<file path="src/rtl/if_stage.sv">
// ============================================================================
// Module   : if_stage
// Purpose  : Next-PC selection and IF/ID pipeline latch with fetch checking.
// Revision : 1.0
// ============================================================================
`default_nettype none

module if_stage #(
   parameter logic [31:0] PC_RESET = 32'h0000_3000,
   parameter logic [31:0] IM_BASE  = 32'h0000_3000,
   parameter logic [31:0] IM_TOP   = 32'h0000_6FFF
) (
   input  logic        clk,
   input  logic        reset,
   input  logic [31:0] pc,
   input  logic [31:0] instr_f,
   input  logic        stall,
   input  logic        flush,
   input  logic        br_taken,
   input  logic        jump,
   input  logic        jr,
   input  logic [15:0] imm16,
   input  logic [25:0] index26,
   input  logic [31:0] rs_val,
   output logic [31:0] npc,
   output logic [31:0] instr_d,
   output logic [31:0] pc_d,
   output logic [31:0] pc8_d,
   output logic        valid_d,
   output logic        adel_d,
   output logic [31:0] fetch_count
);

   localparam logic [31:0] c_count_max = 32'hFFFF_FFFF;

   logic [31:0] r_instr_d;
   logic [31:0] r_pc_d;
   logic [31:0] r_pc8_d;
   logic        r_valid_d;
   logic        r_adel_d;
   logic [31:0] r_fetch_count;

   logic [31:0] w_pc_plus4;
   logic [31:0] w_pc_plus8;
   logic [31:0] w_pcd_plus4;
   logic [31:0] w_br_target;
   logic [31:0] w_jump_target;
   logic        w_fault;
   logic [31:0] w_npc;

   assign w_pc_plus4    = pc + 32'd4;
   assign w_pc_plus8    = pc + 32'd8;
   // Redirect targets are relative to the D-stage instruction, not the delay slot at pc.
   assign w_pcd_plus4   = r_pc_d + 32'd4;
   assign w_br_target   = w_pcd_plus4 + {{14{imm16[15]}}, imm16, 2'b00};
   assign w_jump_target = {w_pcd_plus4[31:28], index26, 2'b00};

   assign w_fault = (pc[1:0] != 2'b00) | (pc < IM_BASE) | (pc > IM_TOP);

   always_comb begin
      w_npc = w_pc_plus4;
      if (stall) begin
         w_npc = pc;
      end else if (jr) begin
         w_npc = rs_val;
      end else if (jump) begin
         w_npc = w_jump_target;
      end else if (br_taken) begin
         w_npc = w_br_target;
      end
   end

   always_ff @(posedge clk or negedge reset) begin
      if (!reset) begin
         r_instr_d     <= 32'd0;
         r_pc_d        <= PC_RESET;
         r_pc8_d       <= PC_RESET + 32'd8;
         r_valid_d     <= 1'b0;
         r_adel_d      <= 1'b0;
         r_fetch_count <= 32'd0;
      end else if (flush) begin
         r_instr_d <= 32'd0;
         r_pc_d    <= pc;
         r_pc8_d   <= w_pc_plus8;
         r_valid_d <= 1'b0;
         r_adel_d  <= 1'b0;
      end else if (!stall) begin
         // A faulting fetch becomes a NOP carrying the address-error tag.
         r_instr_d <= w_fault ? 32'd0 : instr_f;
         r_pc_d    <= pc;
         r_pc8_d   <= w_pc_plus8;
         r_valid_d <= 1'b1;
         r_adel_d  <= w_fault;
         if (r_fetch_count != c_count_max) begin
            r_fetch_count <= r_fetch_count + 32'd1;
         end
      end
   end

   assign npc         = w_npc;
   assign instr_d     = r_instr_d;
   assign pc_d        = r_pc_d;
   assign pc8_d       = r_pc8_d;
   assign valid_d     = r_valid_d;
   assign adel_d      = r_adel_d;
   assign fetch_count = r_fetch_count;

endmodule

`default_nettype wire

</file>
<file path="config.mk">
export PLATFORM = ihp-sg13g2
export DESIGN_NAME = if_stage
export DESIGN_NICKNAME = d
export VERILOG_FILES = /design/src/rtl/if_stage.sv
export SDC_FILE = /design/constraint.sdc
export NUM_CORES = 1
export LEC_CHECK = 0
export BUFFER_PORTS_ARGS = -buffer_cell sg13g2_buf_4
export CORE_MARGIN = 30
export CORE_UTILIZATION = 55
export DETAILED_ROUTE_END_ITERATION = 6
export PLACE_DENSITY = 0.83
export SYNTH_ARGS = -nofsm -noshare
export SYNTH_HDL_FRONTEND = slang
export SYNTH_SLANG_ARGS = --single-unit
export TNS_END_PERCENT = 50
</file>
<file path="constraint.sdc">
create_clock -name clk -period 3.7 [get_ports clk]
set_clock_uncertainty 0.1 [all_clocks]
set_input_delay 0.74 -clock clk [delete_from_list [all_inputs] [get_ports clk]]
set_output_delay 0.74 -clock clk [all_outputs]
set_load 0.02 [all_outputs]
</file>
# After elaboration in Yosys (flattened, before gate mapping)
# Index checks and enable logic that the tools add are counted.
dict set report totals {
  out_inout_bits 162
  input_bits 145
  reg_bits 130
  word_cells 36
}
dict set report classes {
  bitwise 4
  n_addsub 5
  eq_ne 2
  magnitude_cmp 2
  n_reduce_logical 2
  mux 15
}
# op count
set ops {}
lappend ops {{two-way mux 32 bit} 11}
lappend ops {{adder 32 x 3 -> 32 bit (second input constant)} 2}
lappend ops {{adder 32 x 1 -> 32 bit (second input constant)} 1}
lappend ops {{adder 32 bit} 1}
lappend ops {{adder 32 x 4 -> 32 bit (second input constant)} 1}
lappend ops {{> comparator 32 x 15 -> 1 bit (second input constant)} 1}
lappend ops {{less-than comparator 32 x 14 -> 1 bit (second input constant)} 1}
lappend ops {{inequality test 32 bit (second input constant)} 1}
lappend ops {{two-way mux 1 bit} 4}
lappend ops {{AND reduction 3 bit} 1}
lappend ops {{inequality test 2 x 1 -> 1 bit (second input constant)} 1}
lappend ops {{inverter 1 bit} 2}
lappend ops {{bitwise OR 1 bit} 2}
lappend ops {{nonzero test 2 bit} 1}

# Logic depth before layout (Yosys ltp)
# Gate-level depths: netlist of run 1.
dict set report depth {
  word_depth 6
  ltp_mapped 17
  mapped_depth_nobuf 11
}

# Least setup slack after synthesis of run 1
# No wires, ideal clock.
dict set report synth_timing {
  path_type {input-to-output}
  start {input port imm16[6]}
  end {output port npc[28]}
  t_required_ns 2.860
  slack_ns 0.311
  path_buffers 3
  path_stages 14
  t_arrival_ns 2.549
  cell_sequence {buf_1 -> a21o_1 -> a21o_1 -> nand3b_1 -> nor4_1 -> a221oi_1 -> buf_2 -> a221oi_1 -> buf_2 -> a21oi_1 -> nand3b_1 -> o21ai_1 -> mux2_1 -> a221oi_1}
}
dict set report synth_between {
  elab_chain_cells 5
}
# item line_no
set synth_rtl {}
lappend synth_rtl {{start: declaration} 22} ;# input logic [15:0] imm16,
lappend synth_rtl {{adder 32 bit} 55} ;# assign w_br_target = w_pcd_plus4 + {{14{imm16[15]}}, imm16, 2'b00};
lappend synth_rtl {{two-way mux 32 bit} 68} ;# end else if (br_taken) begin
lappend synth_rtl {{two-way mux 32 bit} 66} ;# end else if (jump) begin
lappend synth_rtl {{two-way mux 32 bit} 64} ;# end else if (jr) begin
lappend synth_rtl {{two-way mux 32 bit} 62} ;# if (stall) begin
lappend synth_rtl {{end: declaration} 25} ;# output logic [31:0] npc,
# Every way passes these cells.

# Worst setup path after layout of run 1
dict set report layout_timing {
  start {register r_pc_d[2] (netlist: pc_d[2])}
  end {output port npc[29]}
}
dict set report layout_between {
  elab_chain_cells 6
}
# item line_no
set layout_rtl {}
lappend layout_rtl {{start: declaration} 37} ;# logic [31:0] r_pc_d;
lappend layout_rtl {{start signal: assignment} 83} ;# r_pc_d <= pc;
lappend layout_rtl {{start signal: assignment} 90} ;# r_pc_d <= pc;
lappend layout_rtl {{adder 32 x 3 -> 32 bit *} 54} ;# assign w_pcd_plus4 = r_pc_d + 32'd4;
lappend layout_rtl {{adder 32 bit} 55}
lappend layout_rtl {{two-way mux 32 bit} 68}
lappend layout_rtl {{two-way mux 32 bit *} 66}
lappend layout_rtl {{two-way mux 32 bit *} 64}
lappend layout_rtl {{two-way mux 32 bit *} 62}
# Every way passes the cells marked *; elsewhere a longest branch is shown, timed or not.

==> results by group, run 1 <==
Clock tree
  – Cts bufs inserted: 49
  – CTS Buffer Depth: 3
  – CTS tree: done
  – CTS Sinks: 127
  – Clock Latency Late Sink: 0.36 ns
  – Cts-stage hold buffer count: 0
  – Worst-path clk slew: 0.02 ns
  – CTS root buf: buf_8
  – H-Tree Depth: 5

Floorplan
  – Core Region: 0.0330 mm²
  – N_taps: 0
  – Die W: 242 µm
  – Die Ht: 242 µm
  – Io pins: 307
  – Standard-cell rows: 48
  – Die area: 0.0588 mm²
  – Initial Util: 55.4%

Pwr
  – Switching fraction of total power: 22.7%
  – Internal: 3.62 mW
  – Sequential Power Share: 43.0%
  – Clk network pwr share: 38.4%
  – Leakage power: 739 nW
  – Gate power share: 18.7%
  – Pwr Total: 4.69 mW
  – Sw power: 1.07 mW
  – Pwr Density: 193 mW/mm²
  – Max VDD drop: 7.70 mV

Logic synthesis
  – Most used DFF post-synth: dfrbpq_1
  – Xor/xnor share of the synthesized area: 10.8%
  – Largest family of logic cells by synthesized area: simple AND/OR/NAND/NOR gates
  – Synth Warn #: 1
  – Mapped Nets: 1490
  – Netlist Area Pre-Place: 0.0183 mm²
  – Area leader, netlist: dfrbpq_1
  – Most frequent cell after synthesis: nand2_1
  – Compound-Gate Fraction of Synth Area: 16.8%
  – Sequential share of the synthesized area: 34.0%
  – Synth top area share: 34.0%
  – Mean Syn Cell Area: 13.6 µm²
  – Top cells by area, synth: dfrbpq_1, xnor2_1, o21ai_1
  – Cell count after synthesis: 1345
  – Yosys cell types: 36
  – Post-synthesis simple-gate area fraction: 26.2%
  – Post-synthesis mux area share: 2.88%
  – Synth cell count leaders: nand2_1, dfrbpq_1, o21ai_1
  – Yosys reg bits: 127

Route
  – Routed WL: 57600 µm
  – WL/cell: 33.3 µm
  – Via-per-instance ratio: 6.58
  – DRC Markers: 0
  – Initial DRC Count: 923
  – Via Count: 11400
  – DR pass1 iterations: 5
  – Number of routed nets with antenna violations: 0

Layout
  – Fraction of layout cells with a size suffix above 1: 23.1%
  – Synthesis-to-finish area growth: 33.1%
  – Fin nets: 1875
  – Post-Layout Cell Count: 1729
  – Inserted Diodes: 0
  – Fin area: 0.0244 mm²
  – Fill count: 1523
  – Layout Utilization: 73.8%

Critical path
  – Worst setup SP type: register
  – CP arrival: 2.74 ns
  – Maximum fanout along the worst path: 7
  – Critical path required time: 2.86 ns
  – Critical Setup Path Class: reg -> out
  – CP Capture Type: output pin
  – CP max stage delay: 0.27 ns
  – Critical-path cell list: and4_2, nand4_1, buf_2, o21ai_1, a221oi_1, or3_1, and4_1, buf_1, or4_1, a21oi_2, a21oi_2, or3_1, a221oi_1, buf_4
  – Slowest CP cell: and4_2
  – Buf/Inv on CP: 3
  – Reg2reg path depth: 11
  – CP Depth: 14
  – Top delay family on crit path: simple AND/OR/NAND/NOR gates

Global routing
  – Total grt overflow: 0
  – Initial antenna violation count: 0
  – Metal4 Use GR: 0.683%
  – Global route hottest layer: Metal2
  – Tot GR Track Use: 12.5%
  – First-pass GRT wire length: 82500 µm
  – Pin count of the biggest net entering global routing: 17
  – Metal2 Track Usage GR: 30.0%
  – Vias in the first global route: 11100
  – Grt Metal3 use: 20.3%

Place
  – DP Area: 0.0225 mm²
  – Number of port buffers: 306
  – Final GP Congestion: 0.623
  – Final HPWL DP: 47300 µm
  – Dpl cells: 1646

STA
  – Setup TNS Final: 0 ns
  – Final setup viols: 0
  – Fmax: 279 MHz
  – Crit share post-route: 96.8%
  – Max-fanout violation count: 1
  – Slew at the pin with the worst max-slew slack: 0.450 ns
  – Slew headroom: 82.1%
  – Pins Over Slew Limit: 0
  – Fin. Hold Viols: 0
  – Post-layout minimum cycle time: 3.58 ns

Run
  – Max-Cap Viols: 0

Min path
  – Hold path depth: 2
  – Path type of the worst min-delay path: reg -> reg

Status
  – Status: finished, violations left
  – Failing checks: fanout limit
## cells in the final DEF, fill, tap and decap left out, types with 34 or more instances in the layout
master,count
buf_8,35
xor2_1,34
a22oi_1,53
xnor2_1,102
o21ai_1,127
buf_1,151
nand2_1,128
nand3_1,60
nor2_1,90
a21oi_1,74
dfrbpq_1,121
inv_1,85
buf_4,307
## area by class of cell
class	instances	area [µm²]	share of cell area, %
Clock inverter	1	5.44	0.0223
Clock buffer	49	1500	6.18
Multi-Input combinational cell	993	10400	42.8
Timing Repair Buffer	475	5740	23.5
Sequential cell	127	6230	25.6
Inverter	84	457	1.88
## repair_timing
action,in CTS,in global routing
resized for setup,3,26
setup buffers,0,33
pin swaps,1,30
endpoints found under the setup margin,3,18
endpoints found under the hold margin,0,0
## per-stage QoR
stage          setup WS [ns]  hold WS (ns)
6_report               0.118         0.189
5_1_grt              -0.0284         0.201
4_1_cts              0.00986         0.190
3_5_place_dp           0.153         0.181
3_3_place_gp           0.183         0.177
2_1_floorplan          0.311         0.181
## final timing paths
path / from / to / slack [ns]
worst max-delay path: pc_d[2] / npc[29] / 0.12
worst min-delay path: pc8_d[17] / pc8_d[17] / 0.19
worst max register to register: fetch_count[22] / fetch_count[27] / 1.42
worst min register to register: pc8_d[17] / pc8_d[17] / 0.19
max in group asynchronous: reset / pc_d[7] / 2.18
min in group asynchronous: reset / instr_d[26] / 0.68
## state kept, by name (all words and copies together) (netlist names)
| register | flops |
|---|---|
| pc_d | 32 |
| pc8_d | 29 |
| fetch_count | 32 |
| instr_d | 32 |
| adel_d | 1 |
| valid_d | 1 |
## worst register-to-register path, stage delays in order, from the launching register on
cell and delay, ns:
dfrbpq_1 0.22, and4_1 0.12, and3_1 0.10, nand3_1 0.07, nor3_1 0.07, a21oi_1 0.15
nor2b_1 0.26, and3_1 0.30, nor2b_1 0.33, and4_1 0.25, nand3_1 0.10, xnor2_1 0.10
## routing by layer
layer | share of wire, % | vias to the layer above | wire length [µm]
Metal3 | 45 | 513 | 26100
Metal5 | 0.16 | - | 91
Metal4 | 6.1 | 12 | 3540
Metal1 | - | 5486 | -
Metal2 | 48 | 5371 | 27800
## power groups by stage
stage | logic, mW | clock network [mW] | registers [mW]
6_report | 0.876 | 1.80 | 2.01
5_1_grt | 0.937 | 1.88 | 2.02
4_1_cts | 0.852 | 1.81 | 2.01
3_5_place_dp | 0.845 | 0 | 2.02
3_3_place_gp | 0.832 | 0 | 2.02
2_1_floorplan | 0.432 | 0 | 2.05
## cell families (layout without fill, tap and decap cells)
group / after synthesis / after routing
flops: 127 / 127
buf+inv: 225 / 609
xor+xnor: 136 / 136
simple gates: 524 / 524
compound gates: 304 / 304
mux: 29 / 29
No activity file was read; power rests on OpenSTA's default activity.
==> run 2, diff against run 1 <==
Settings changed: RECOVER_POWER set to 50.
==> results by group, run 2 (synthesized netlist as in run 1, its figures left out) <==
Status
  – Status: finished, violations left
  – Failing checks: fanout limit

Pwr
  – Pwr Density: 195 mW/mm² (+1.3%)
  – Max VDD drop: 3.97 mV (-48%)
  – Leakage power: 748 nW (+1.2%)

Route
  – DRC Markers: 0 (unchanged)
  – Routed WL: 57700 µm (+0.12%)
  – Number of routed nets with antenna violations: 0 (unchanged)
  – Via Count: 11400 (+0.22%)
  – Via-per-instance ratio: 6.60 (+0.22%)
  – DR pass1 iterations: 5 (unchanged)
  – Initial DRC Count: 906 (-1.8%)
  – WL/cell: 33.4 µm (+0.12%)

Critical path
  – Worst setup SP type: register
  – Slowest CP cell: and4_2
  – CP arrival: 2.73 ns (about the same)
  – Critical path required time: 2.86 ns (about the same)
  – Critical Setup Path Class: reg -> out
  – CP max stage delay: 0.26 ns (about the same)
  – Critical-path cell list: and4_2, nand4_1, buf_2, o21ai_1, a221oi_1, or3_1, and4_1, buf_1, or4_1, a21oi_2, nor2_1, or3_1, a221oi_1, buf_4
  – Maximum fanout along the worst path: 7 (unchanged)
  – CP Capture Type: output pin

Global routing
  – Vias in the first global route: 11100 (unchanged)
  – Tot GR Track Use: 12.5% (unchanged)
  – Initial antenna violation count: 0 (unchanged)
  – First-pass GRT wire length: 82500 µm (unchanged)
  – Pin count of the biggest net entering global routing: 17 (unchanged)
  – Total grt overflow: 0 (unchanged)

Layout
  – Most frequent cells in the layout: buf_4, buf_1, nand2_1
  – Most common cell after layout, fill and taps aside: buf_4
  – Fin area: 0.0240 mm² (-1.6%)
  – Register area: 0.00623 mm² (unchanged)
  – Fraction of layout cells with a size suffix above 1: 20.0% (-3.1 points)
  – Area of the multi-input gates: 0.0104 mm² (unchanged)
  – Fill count: 1571 (+3.2%)
  – Synthesis-to-finish area growth: 31.0%
  – Fin nets: 1875 (unchanged)
  – Inserted Diodes: 0 (unchanged)
  – Layout Utilization: 72.6% (-1.2 points)

STA
  – Fin. Hold Viols: 0 (unchanged)
  – Fmax: 280 MHz (+0.35%)
  – Hold Slack: 0.185 ns (-0.00362 ns)
  – Post-layout minimum cycle time: 3.57 ns (-0.0126 ns)
  – Slew at the pin with the worst max-slew slack: 0.494 ns (+0.0442 ns)
  – Crit share post-route: 96.5% (-0.34 points)
  – Final setup viols: 0 (unchanged)
  – Worst Slack Setup Final: 0.131 ns (+0.0126 ns)
  – Slew headroom: 80.3% (-1.8 points)
  – Max-fanout violation count: 1 (unchanged)
  – Pins Over Slew Limit: 0 (unchanged)

Clock tree
  – Clock Latency Late Sink: 0.36 ns (about the same)
  – CTS root buf: buf_8
  – CTS tree: done
  – H-Tree Depth: 5 (unchanged)
  – CTS Sinks: 127 (unchanged)
  – Cts-stage hold buffer count: 0 (unchanged)
  – Worst-path clk slew: 0.02 ns (about the same)
  – CTS Buffer Depth: 3 (unchanged)
  – Cts bufs inserted: 49 (unchanged)

Floorplan
  – Die W: 242 µm (unchanged)
  – N_taps: 0 (unchanged)
  – Initial Util: 55.4% (unchanged)
  – Standard-cell rows: 48 (unchanged)
  – Die Ht: 242 µm (unchanged)
  – Core Region: 0.0330 mm² (unchanged)
  – Io pins: 307 (unchanged)
  – Die area: 0.0588 mm² (unchanged)

Place
  – Pre-CTS setup slack: 0.153 ns (unchanged)
  – DP Area: 0.0225 mm² (unchanged)
  – Final HPWL DP: 47300 µm (unchanged)
  – Number of port buffers: 306 (unchanged)
  – Final GP Congestion: 0.623 (unchanged)

Min path
  – Path type of the worst min-delay path: reg -> reg

Run
  – Max-Cap Viols: 0 (unchanged)
## run 2: routing by layer
layer	track usage (%)	wire length, µm	up-vias
Metal1	-	-	5486
Metal2	30.0	27400	5371
Metal3	20.3	26200	537
Metal4	0.683	3900	13
Metal5	0	150	-
## run 2: worst max-delay path, delay by kind of cell, from the launching register on
family / cells / cell delay, ns
simple gates: 7 / 1.21
compound gates: 4 / 0.58
buf+inv: 3 / 0.37
flops: 1 / 0.21
## run 2: per-stage QoR
stage	std cells	total power, mW	setup TNS [ns]
2_1_floorplan	1345	2.48	0
3_3_place_gp	1646	2.85	0
3_5_place_dp	1646	2.87	0
4_1_cts	1696	4.67	0
5_1_grt	1729	4.82	-0.0797
6_report	1729	4.67	0
## run 2: power by group
part / total, mW / internal (mW) / switching [mW]
Sequential: 2.01 / 1.95 / 0.0632
Clock: 1.80 / 1.28 / 0.521
Combinational: 0.860 / 0.377 / 0.483
Total: 4.67 / 3.61 / 1.07
## run 2: worst paths after layout
check,startpoint,endpoint,slack (ns),cells after the start
min in group asynchronous,reset,instr_d[26],0.76,2
setup reg to reg,fetch_count[22],fetch_count[27],1.41,11
setup / recovery,pc_d[4],npc[29],0.13,14
hold / removal,pc8_d[24],pc8_d[24],0.18,2
hold reg to reg,pc8_d[24],pc8_d[24],0.18,2
max in group asynchronous,reset,pc_d[6],2.12,4
## run 2: layout make-up
cell class	instances	share of cell area, %
inverter	84	1.91
clock inverter	1	0.0227
multi-input combinational	993	43.5
timing repair buffer	475	22.3
sequential	127	26.0
clock buffer	49	6.28
## run 2: timing repair
item,CTS,global route
gates cloned,0,0
setup endpoints to repair,3,18
resized for setup,3,26
setup buffers,0,33
pin swaps,1,30
==> run 3, diff against run 2 <==
Settings changed: CTS_BUF_LIST set to sg13g2_buf_16.
==> results by group, run 3 (synthesized netlist as in run 1, its figures left out) <==
STA
  – Final setup viols: 0 (unchanged)
  – Crit share post-route: 96.9% (+0.41 points)
  – Fin. Hold Viols: 0 (unchanged)
  – Slew headroom: 81.4% (+1.1 points)
  – Pins Over Slew Limit: 0 (unchanged)
  – Fmax: 279 MHz (-0.42%)
  – Post-layout minimum cycle time: 3.58 ns (+0.0151 ns)
  – Slew at the pin with the worst max-slew slack: 0.466 ns (-0.0281 ns)
  – Hold Slack: 0.186 ns (+0.000724 ns)
  – Max-fanout violation count: 1 (unchanged)
  – Worst Slack Setup Final: 0.116 ns (-0.0151 ns)
  – Setup TNS Final: 0 ns (unchanged)
  – RSZ-0062 raised after global routing: yes

Critical path
  – Critical-path cell list: buf_4, a21oi_1, o21ai_1, nand3b_1, nor4_1, a221oi_1, buf_4, a221oi_1, buf_2, a21oi_1, nand3b_1, o21ai_1, mux2_1, a221oi_1, buf_4
  – Critical Setup Path Class: in -> out
  – FF-to-FF Start: fetch_count[22]
  – CP max stage delay: 0.21 ns (-0.05 ns)
  – Critical path required time: 2.86 ns (about the same)
  – Slowest CP cell: mux2_1
  – FF-to-FF setup slack: 1.26 ns (-0.15 ns)
  – FF-to-FF End: fetch_count[27]
  – Buf/Inv on CP: 4 (+1)
  – Reg2reg path depth: 11 (unchanged)
  – Top delay family on crit path: compound AO/OA/AOI/OAI gates
  – Worst setup SP type: input port
  – Maximum fanout along the worst path: 8 (+1)
  – CP arrival: 2.74 ns (about the same)
  – CP Capture Type: output pin

Layout
  – Fin area: 0.0242 mm² (+1.1%)
  – Fill count: 1557 (-0.89%)
  – Fin nets: 1860 (-0.80%)
  – Synthesis-to-finish area growth: 32.4%
  – Fraction of layout cells with a size suffix above 1: 17.2% (-2.9 points)
  – Most frequent cells in the layout: buf_1, buf_4, nand2_1
  – Post-Layout Cell Count: 1714 (-0.87%)
  – Inserted Diodes: 0 (unchanged)
  – Layout Utilization: 73.4% (+0.79 points)
  – Most common cell after layout, fill and taps aside: buf_1

Pwr
  – Pwr Total: 5.40 mW (+16%)
  – Clk network pwr share: 47.2% (+8.7 points)
  – Internal: 4.22 mW (+17%)
  – Sw power: 1.18 mW (+11%)
  – Gate power share: 15.5% (-2.9 points)
  – Max VDD drop: 7.32 mV (+84%)
  – Pwr Density: 223 mW/mm² (+14%)
  – Leakage power: 739 nW (-1.2%)
  – Sequential Power Share: 37.3% (-5.8 points)
  – Switching fraction of total power: 21.9% (-0.97 points)

Global routing
  – Initial antenna violation count: 0 (unchanged)
  – First-pass GRT wire length: 84200 µm (+2.0%)
  – Vias in the first global route: 11200 (+0.72%)
  – Tot GR Track Use: 12.7% (+0.25 points)
  – Total grt overflow: 0 (unchanged)
  – Pin count of the biggest net entering global routing: 17 (unchanged)

Min path
  – Hold path depth: 2 (unchanged)
  – Path type of the worst min-delay path: reg -> reg
  – Min-delay src: pc8_d[17]
  – Hold Crit Endpoint: pc8_d[17]

Place
  – Dpl cells: 1646 (unchanged)
  – Pre-CTS setup slack: 0.153 ns (unchanged)
  – Number of port buffers: 306 (unchanged)
  – Final GP Congestion: 0.623 (unchanged)
  – Final HPWL DP: 47300 µm (unchanged)
  – DP Area: 0.0225 mm² (unchanged)

Route
  – Initial DRC Count: 878 (-3.1%)
  – Metal2 WL: 27900 µm (+1.6%)
  – WL/cell: 34.4 µm (+3.1%)
  – DR pass1 iterations: 5 (unchanged)
  – Metal3 wire len: 26500 µm (+1.3%)
  – Routed WL: 58900 µm (+2.2%)
  – Via-per-instance ratio: 6.73 (+2.0%)
  – Metal4 wire length: 4490 µm (+15%)
  – Via Count: 11500 (+1.1%)
  – Number of routed nets with antenna violations: 0 (unchanged)
  – DRC Markers: 0 (unchanged)

Clock tree
  – CTS Buffer Depth: 3 (unchanged)
  – CTS tree: done
  – Cts-stage hold buffer count: 0 (unchanged)
  – H-Tree Depth: 5 (unchanged)
  – Clock Latency Late Sink: 0.28 ns (-0.08 ns)
  – Cts bufs inserted: 49 (unchanged)
  – Worst-path clk slew: 0.02 ns (about the same)
  – CTS Sinks: 127 (unchanged)
  – CTS root buf: buf_16

Status
  – Failing checks: fanout limit
  – Status: finished, violations left

Floorplan
  – Die Ht: 242 µm (unchanged)
  – Standard-cell rows: 48 (unchanged)
  – Die area: 0.0588 mm² (unchanged)
  – N_taps: 0 (unchanged)
  – Die W: 242 µm (unchanged)
  – Core Region: 0.0330 mm² (unchanged)
  – Initial Util: 55.4% (unchanged)
  – Io pins: 307 (unchanged)

Run
  – Max-Cap Viols: 0 (unchanged)
run 3: cell count changes in the layout (fill, tap and decap cells not counted), moves of 3 or more:
| cell | before | now |
|---|---|---|
| buf_4 | 253 | 215 |
| buf_8 | 35 | 0 |
| buf_16 | 16 | 49 |
| buf_1 | 205 | 236 |
| buf_2 | 15 | 9 |
| dfrbpq_1 | 121 | 124 |
| dfrbpq_2 | 6 | 3 |
run 3: cell type report:
type | instances | area (µm²) | area share [%]
flip-flops and latches | 127 | 6230 | 25.7
repair buffers | 460 | 4920 | 20.3
multi-input cells | 993 | 10400 | 42.9
inverters | 84 | 457 | 1.89
clock buffers | 49 | 2220 | 9.17
clock inverters | 1 | 5.44 | 0.0225
run 3: worst max path at each step:
stage	start	end	slack [ns]	cells after the start
6_report	imm16[8]	npc[28]	0.12	15
5_1_grt	imm16[0]	npc[28]	-0.04	15
4_1_cts	pc_d[4]	npc[28]	0.02	14
3_5_place_dp	imm16[1]	npc[19]	0.15	15
3_3_place_gp	imm16[1]	npc[19]	0.18	15
2_1_floorplan	imm16[6]	npc[28]	0.31	14
run 3: power by group through the flow:
stage	clock (mW)	sequential, mW	combinational (mW)
after floorplan	0	2.05	0.432
after global placement	0	2.02	0.832
after detailed placement	0	2.02	0.845
after CTS	2.55	2.01	0.854
after global routing	2.62	2.02	0.899
final	2.55	2.01	0.837
run 3: worst min-delay path, cell delays in order (launching register included):
cell	delay, ns
dfrbpq_1	0.17
nand2_1	0.04
o21ai_1	0.04
run 3: routing by layer:
metal   GRT usage (%)  part of all wire [%]
Metal5              0                 0.073
Metal4          0.794                   7.6
Metal3           20.5                    45
Metal2           30.8                    47
run 3: repair_timing:
item,in CTS,in global routing
gates resized for setup,0,14
setup endpoints to repair,0,16
setup buffers,0,18
